==> src/rtl/mem_arbiter.sv <==
// -----------------------------------------------------------------------------
// mem_arbiter
// Arbitrates N_DEV requesters onto one single-port synchronous RAM. Each
// transaction is three cycles: latch winner (IDLE), perform the RAM operation
// and acknowledge (ACCESS), then release the grant (DONE).
//
// Ports
//   clk       : single clock, rising edge
//   rst_n     : asynchronous active-low reset (RAM contents are kept)
//   dev_req   : per-device request, level-sensitive
//   dev_we    : per-device write enable (1 = write, 0 = read)
//   dev_addr  : packed addresses, device i at [i*ADDR_W +: ADDR_W]
//   dev_di    : packed write data, device i at [i*DATA_W +: DATA_W]
//   dev_gnt   : one-hot grant, held for the whole transaction
//   dev_ack   : one-hot single-cycle completion pulse
//   mem_do    : read data, holds the last read value
//   busy      : high whenever the FSM is not in IDLE
//
// state  | meaning
// -------+---------------------------------------------------------------
// IDLE   | waiting; picks a winner and latches its request fields
// ACCESS | one RAM read or write for the latched request, ack issued
// DONE   | grant and ack dropped, return to IDLE
// -----------------------------------------------------------------------------
module mem_arbiter #(
    parameter int N_DEV     = 4,
    parameter int ADDR_W    = 8,
    parameter int DATA_W    = 8,
    parameter int PRIO_MODE = 0
) (
    input  logic                      clk,
    input  logic                      rst_n,
    input  logic [N_DEV-1:0]          dev_req,
    input  logic [N_DEV-1:0]          dev_we,
    input  logic [N_DEV*ADDR_W-1:0]   dev_addr,
    input  logic [N_DEV*DATA_W-1:0]   dev_di,
    output logic [N_DEV-1:0]          dev_gnt,
    output logic [N_DEV-1:0]          dev_ack,
    output logic [DATA_W-1:0]         mem_do,
    output logic                      busy
);

    localparam int IDX_W = (N_DEV > 1) ? $clog2(N_DEV) : 1;

    typedef enum logic [1:0] {
        IDLE   = 2'd0,
        ACCESS = 2'd1,
        DONE   = 2'd2
    } state_t;

    state_t              state;
    logic [IDX_W-1:0]    rr_ptr;
    logic [IDX_W-1:0]    win_idx;
    logic                win_found;
    logic [ADDR_W-1:0]   sel_addr;
    logic [DATA_W-1:0]   sel_di;
    logic                sel_we;
    logic [ADDR_W-1:0]   addr_lat;
    logic [DATA_W-1:0]   di_lat;
    logic                we_lat;
    int                  start_idx;
    int                  scan_idx;

    logic [DATA_W-1:0]   ram [(1 << ADDR_W)];

    // Winner search: rotate from rr_ptr in round-robin mode, from 0 in
    // fixed-priority mode; first requester found wins.
    always_comb begin
        win_found = 1'b0;
        win_idx   = '0;
        scan_idx  = 0;
        start_idx = (PRIO_MODE == 1) ? 0 : int'(rr_ptr);
        for (int k = 0; k < N_DEV; k++) begin
            scan_idx = (start_idx + k) % N_DEV;
            if (!win_found && dev_req[IDX_W'(scan_idx)]) begin
                win_found = 1'b1;
                win_idx   = IDX_W'(scan_idx);
            end
        end
    end

    // Constant-index mux of the winner's request fields.
    always_comb begin
        sel_addr = '0;
        sel_di   = '0;
        sel_we   = 1'b0;
        for (int k = 0; k < N_DEV; k++) begin
            if (win_idx == IDX_W'(k)) begin
                sel_addr = dev_addr[k*ADDR_W +: ADDR_W];
                sel_di   = dev_di[k*DATA_W +: DATA_W];
                sel_we   = dev_we[k];
            end
        end
    end

    always_ff @(posedge clk or negedge rst_n) begin
        if (!rst_n) begin
            state    <= IDLE;
            dev_gnt  <= '0;
            dev_ack  <= '0;
            busy     <= 1'b0;
            mem_do   <= '0;
            rr_ptr   <= '0;
            addr_lat <= '0;
            di_lat   <= '0;
            we_lat   <= 1'b0;
        end else begin
            case (state)
                IDLE: begin
                    if (win_found) begin
                        addr_lat <= sel_addr;
                        di_lat   <= sel_di;
                        we_lat   <= sel_we;
                        dev_gnt  <= N_DEV'(1) << win_idx;
                        busy     <= 1'b1;
                        state    <= ACCESS;
                        if (PRIO_MODE == 0) begin
                            rr_ptr <= (win_idx == IDX_W'(N_DEV - 1)) ? '0
                                                                     : win_idx + IDX_W'(1);
                        end
                    end
                end
                ACCESS: begin
                    dev_ack <= dev_gnt;
                    if (!we_lat) begin
                        mem_do <= ram[addr_lat];
                    end
                    state <= DONE;
                end
                DONE: begin
                    dev_gnt <= '0;
                    dev_ack <= '0;
                    busy    <= 1'b0;
                    state   <= IDLE;
                end
                default: begin
                    state <= IDLE;
                end
            endcase
        end
    end

    // Reset forces state to IDLE asynchronously, so an aborted write never
    // reaches the array; the array itself has no reset.
    always_ff @(posedge clk) begin
        if (state == ACCESS && we_lat) begin
            ram[addr_lat] <= di_lat;
        end
    end

endmodule

==> config.mk <==
export PLATFORM = ihp-sg13g2
export DESIGN_NAME = mem_arbiter
export DESIGN_NICKNAME = d
export VERILOG_FILES = /design/src/rtl/mem_arbiter.sv
export SDC_FILE = /design/constraint.sdc
export NUM_CORES = 2
export LEC_CHECK = 0
export BUFFER_PORTS_ARGS = -buffer_cell sg13g2_buf_2
export CAP_MARGIN = 20
export CORE_UTILIZATION = 45
export DETAILED_ROUTE_END_ITERATION = 12
export HOLD_SLACK_MARGIN = 0.02
export SYNTH_ARGS = -nofsm -noshare
export SYNTH_HDL_FRONTEND = slang
export SYNTH_SLANG_ARGS = --single-unit
==> constraint.sdc <==
create_clock -name clk -period 1.6 [get_ports clk]
set_input_delay 0.32 -clock clk [delete_from_list [all_inputs] [get_ports clk]]
set_output_delay 0.32 -clock clk [all_outputs]
set_load 0.02 [all_outputs]
Word-level counts from Yosys, hierarchy flattened
Memory sizes are Yosys's and may differ from the RTL's. A register that Yosys moved wholly into a read port is not among the register bits.
Cells that the tools add are included.

storage, ports and cells
  output and inout bits = 17
  bits of input ports = 74
  memories kept = 1
  RAM bits = 2,048
  flip-flop bits (word level) = 30

cells by class
  bitwise operators = 1
  magnitude comparators = 4
  equal/unequal tests = 6
  add/sub/neg operators = 4
  muxes and demuxes = 42
  shift operators = 1
  reduce and logical (&&, ||, !) cells = 15

memory list
  memory  words  bits a word  rd ports  clocked after Yosys merged registers in  write ports  RTL line  text
  ram     256    8            1         1                                        1            64        logic [DATA_W-1:0] ram [(1 << ADDR_W)];

operators with widths
  operator                                                                       number
  8-bit 2-to-1 mux                                                               8
  1-bit 2-to-1 mux                                                               19
  2-bit by 4-bit less-than comparator with 1-bit output (second input constant)  4
  4-bit case mux with 2 select lines                                             2
  2-bit 2-to-1 mux                                                               6
  1-bit binary-select mux with 2-bit select                                      4
  2-bit equality test (second input constant)                                    3
  2-bit AND reduction                                                            3
  2-bit by 1-bit adder with 2-bit output (second input constant)                 2
  2-bit adder (second input constant)                                            2
  2-bit by 1-bit equality test with 1-bit output (second input constant)         2
  1-bit logical AND                                                              4
  1-bit logical NOT                                                              4
  2-bit logical NOT                                                              2
  4-bit 2-to-1 mux                                                               1
  2-bit case mux with 2 select lines                                             1
  2-bit nonzero test                                                             2
  1-bit by 2-bit << shifter with 4-bit output (first input constant)             1
  2-bit != test (second input constant)                                          1
  1-bit case mux with 2 select lines                                             1
  1-bit inverter                                                                 1

Depth between registers and ports, before layout
  word-level depth = 18
  mapped depth = 13
  gate-level depth less buffers = 7

Least setup slack after synthesis
OpenSTA, ideal clock, no wires.

  path type = flip-flop to flip-flop
  start = register addr_lat[1]
  end = register mem_do[6] (read register of ram)
  slack = 0.129 ns
  clock period less this slack = 1.471 ns
  cell stages (with the launch flop) = 12
  setup time = 0.130 ns
  path buffers = 5
  arrival = 1.341 ns
  data required time = 1.470 ns
  cells stage by stage = dfrbpq_1 -> buf_16 -> buf_16 -> buf_16 -> buf_16 -> buf_16 -> mux4_1 -> a22oi_1 -> nand4_1 -> or4_1 -> nor4_2 -> a22oi_1

RTL lines
  element                   RTL line  text
  start: declaration        58        logic [ADDR_W-1:0] addr_lat;
  start signal: assignment  111       addr_lat <= sel_addr;
  end: declaration          39        output logic [DATA_W-1:0] mem_do,

==> impl_metrics.yaml <==
synthesis:
  yosysTopAreaCell: "dfrbpq_1"
  postSynthCellCount: 6746
  yosys_most_used_dff: "dfrbpq_1"
  synth_sequential_area_ratio: 0.5550
  synth.area.top_cells: "dfrbpq_1 (55%), mux2_1 (21%), mux4_1 (9.8%)"
  synth_cell_type_count: 39
  synth_seq_cells: 2086
  netlist.area_leader.share: 0.5550
  post_synthesis_instance_area_sq_um: 184100
  ys_warn_count: 1
  syn-mean-instance-area_sq_um: 27.30
critical_path:
  critical_path_startpoint: "addr_lat[1]"
  timing.critical_path.arrival_ns: 2.55
  ff2ff_setup_slack_ns: -0.63
  crit_slowest_cell: "a221oi_1"
  critPathCaptureType: "register"
  critical_path.max_fanout: 8
  crit_path_max_incr_delay_ns: 0.58
  ws_path_type: "register to register"
  rr_startpoint: "addr_lat[1]"
  worstSetupStartpointType: "register"
  cp_common_cell: "buf_8"
  worst_ep_required_time_ns: 1.92
  path_cells: "buf_16, buf_8, buf_8, buf_8, mux4_1, nand3_1, and4_1, a221oi_1, or4_1, nor4_2, a22oi_1"
power:
  power.leakage_uw: 13.03
  p_per_area_nw_per_um2: 818.9
  vdd.ir_drop.worst_v: 0.02683
finish:
  final_layout_size_suffix_gt1_frac: 0.1714
  finalNonFillerCells: 10231
  finish.net_count: 10291
  layout-area-overhead-vs-synth_pct: 23.71
  utilization: 0.5610
  antenna_cells_inserted: 0
  finalInstanceArea_sq_um: 227800
  most_common_cell_after_layout_fill_and_taps_aside: "mux2_1"
  most-common-layout-cells: "mux2_1 (2093), dfrbpq_1 (2082), tiehi (2048), buf_1 (673), mux4_1 (476)"
detailed_routing:
  route.vias.total: 64242
  routedWlPerCell_um: 42.93
  detail_route.vias_per_cell: 6.279
  drt-initial-drc-count: 4237
  remaining_drc_errors: 0
  final_antenna_net_count: 0
  number_of_detailed_routing_iterations_run_before_antenna_repair: 5
  drt_wl_total_um: 439200
sta:
  final_critical_path_setup_slack_ns: -0.6258
  finalCritPeriodShare: 1.391
  grt_setup_unrepaired: "true"
  hold_viol: 0
  setup_viol_count_final: 2059
  slew_violations: 0
  slew_at_the_pin_closest_to_its_max_slew_limit_ns: 0.6948
  final_period_minus_worst_setup_slack_ns: 2.226
  number_of_max_fanout_violations_in_the_final_report: 1
  fmaxAchievable_mhz: 449.3
  fin_setup_tns_ns: -355.94
  skew_ns: 0.01930
  relSlewSlack: 0.7229
global_routing:
  pin_count_of_the_biggest_net_entering_global_routing: 17
  grt_first_pass_wirelength_um: 614000
  first_global_vias: 68691
  globalRoute.totalOverflow: 0
  number_of_antenna_violations_at_the_first_check_in_global_routing: 12
  grt_usage: 0.1208
floorplan:
  floorplan.rows: 168
  design.core.area_sq_um: 406000
  num_io_pins: 91
  initial_core_util: 0.4535
  die_height_um: 674.7
  full_die_area_sq_um: 455200
  number_of_well_taps: 0
  die_w_um: 674.7
clock_network:
  tritoncts_clock_tree: "built"
  cts_root_buf: "buf_16"
  cts_made_buffers: 342
  worst_setup_hold_path_clk_slew_ns: 0.03
  clock_latency_ns: 0.47
  clock_tree.buffer_depth: 4
  cts_max_level: 6
  clock_sink_count: 2086
place:
  placed_area_sq_um: 209700
  numPlacedInstances: 9812
  place_congestion: 0.5276
  detailed_place_hpwl_um: 341500
  buffer_ports.inserted: 90
hold_path:
  type_of_the_tightest_min_delay_check: "input pin to register"
  hp-start: "dev_addr[21]"
run_status:
  outcome: "complete, but fails checks"
  violations: "fanout limit, setup timing"
job:
  drv.max_cap_violation_count: 0
[layer usage]
layer | global-route usage | vias up | routed length, um
Metal5 | 0.0001852 | - | 589
Metal4 | 0.005339 | 36 | 15840
Metal3 | 0.2012 | 1529 | 199500
Metal2 | 0.2830 | 30943 | 223300
Metal1 | - | 31734 | -
[through the flow]
step / worst slack (ns) / hold WS, ns / total power, uW
floorplan: 0.1291 / 0.2969 / 117900
global placement: -0.9436 / 0.2984 / 135700
detailed placement: -0.9212 / 0.2995 / 136300
CTS: -0.6344 / 0.02106 / 185700
global route: -0.6623 / 0.1253 / 191600
finish: -0.6258 / 0.3019 / 186500
[worst max-delay path: cells and delay by family (launching register included)]
family                 cells  cell delay [ns]
AO/OA/AOI/OAI              2             0.66
AND/OR/NAND/NOR            4             0.52
buffers and inverters      4             0.38
multiplexers               1             0.28
flip-flops                 1             0.24
[state kept, by name, summed over array words and instances, names as in the netlist]
signal / flops
ram: 2048
addr_lat: 8
di_lat: 8
mem_do: 8
dev_ack: 4
dev_gnt: 4
rr_ptr: 2
state: 2
busy: 1
we_lat: 1
[cells by family (layout without fill, tap and decap cells)]
family | count (synthesis) | after routing | synth area share
XOR/XNOR | 1 | 1 | 0.00007883
buffers and inverters | 856 | 2294 | 0.07584
AND/OR/NAND/NOR | 837 | 837 | 0.04163
flip-flops | 2086 | 2086 | 0.5550
multiplexers | 2572 | 2572 | 0.3050
other | 1 | 2048 | 0.00003941
AO/OA/AOI/OAI | 393 | 393 | 0.02240
[worst paths after layout]
check	cells past startpoint	to
worst min register to register	2	dev_gnt[3]
worst min-delay path	4	addr_lat[5]
worst max-delay path	11	mem_do[7]
max in group asynchronous	4	mem_do[5]
worst max register to register	11	mem_do[7]
min in group asynchronous	2	busy
[what timing repair did]
item,4_1_cts,5_1_grt
endpoints found under the hold margin,22,0
pin swaps,35,34
cloned,0,0
gates resized for setup,92,95
setup endpoints to repair,2058,2064
setup buffers,15,12
hold buffers,36,0
[power breakdown]
group	switching, uW	internal, uW
clock	16700	32500
combinational	24700	28000
sequential	3150	81500
total	44500	142000
[final cells by class]
class	count	area (sq um)
flip-flops and latches	2086	102200
tie cells	2048	14860
clock inverters	1	7.258
clock buffers	357	16190
multi-input cells	3803	68220
fillers	19733	178200
inverters	26	170.6
repair buffers	1910	26130
[cell usage after synthesis, types with 7 or more instances]
cell      number
a22oi_1      150
inv_1         23
a21oi_1       59
o21ai_1      122
nand2b_1     139
nand4_1       39
mux4_1       476
nor3_1        11
and2_1        27
nor4_1        14
or4_1          9
dfrbpq_1    2086
a21o_1        25
buf_4        221
nand2_1      244
buf_8        274
and4_1        22
nor2_1        49
nor2b_1       17
and3_1         7
buf_1        249
nand2_2      103
a221oi_1      37
mux2_1      2096
buf_2         43
nand3_1      124
buf_16        43
(Power assumes the default switching activity.)
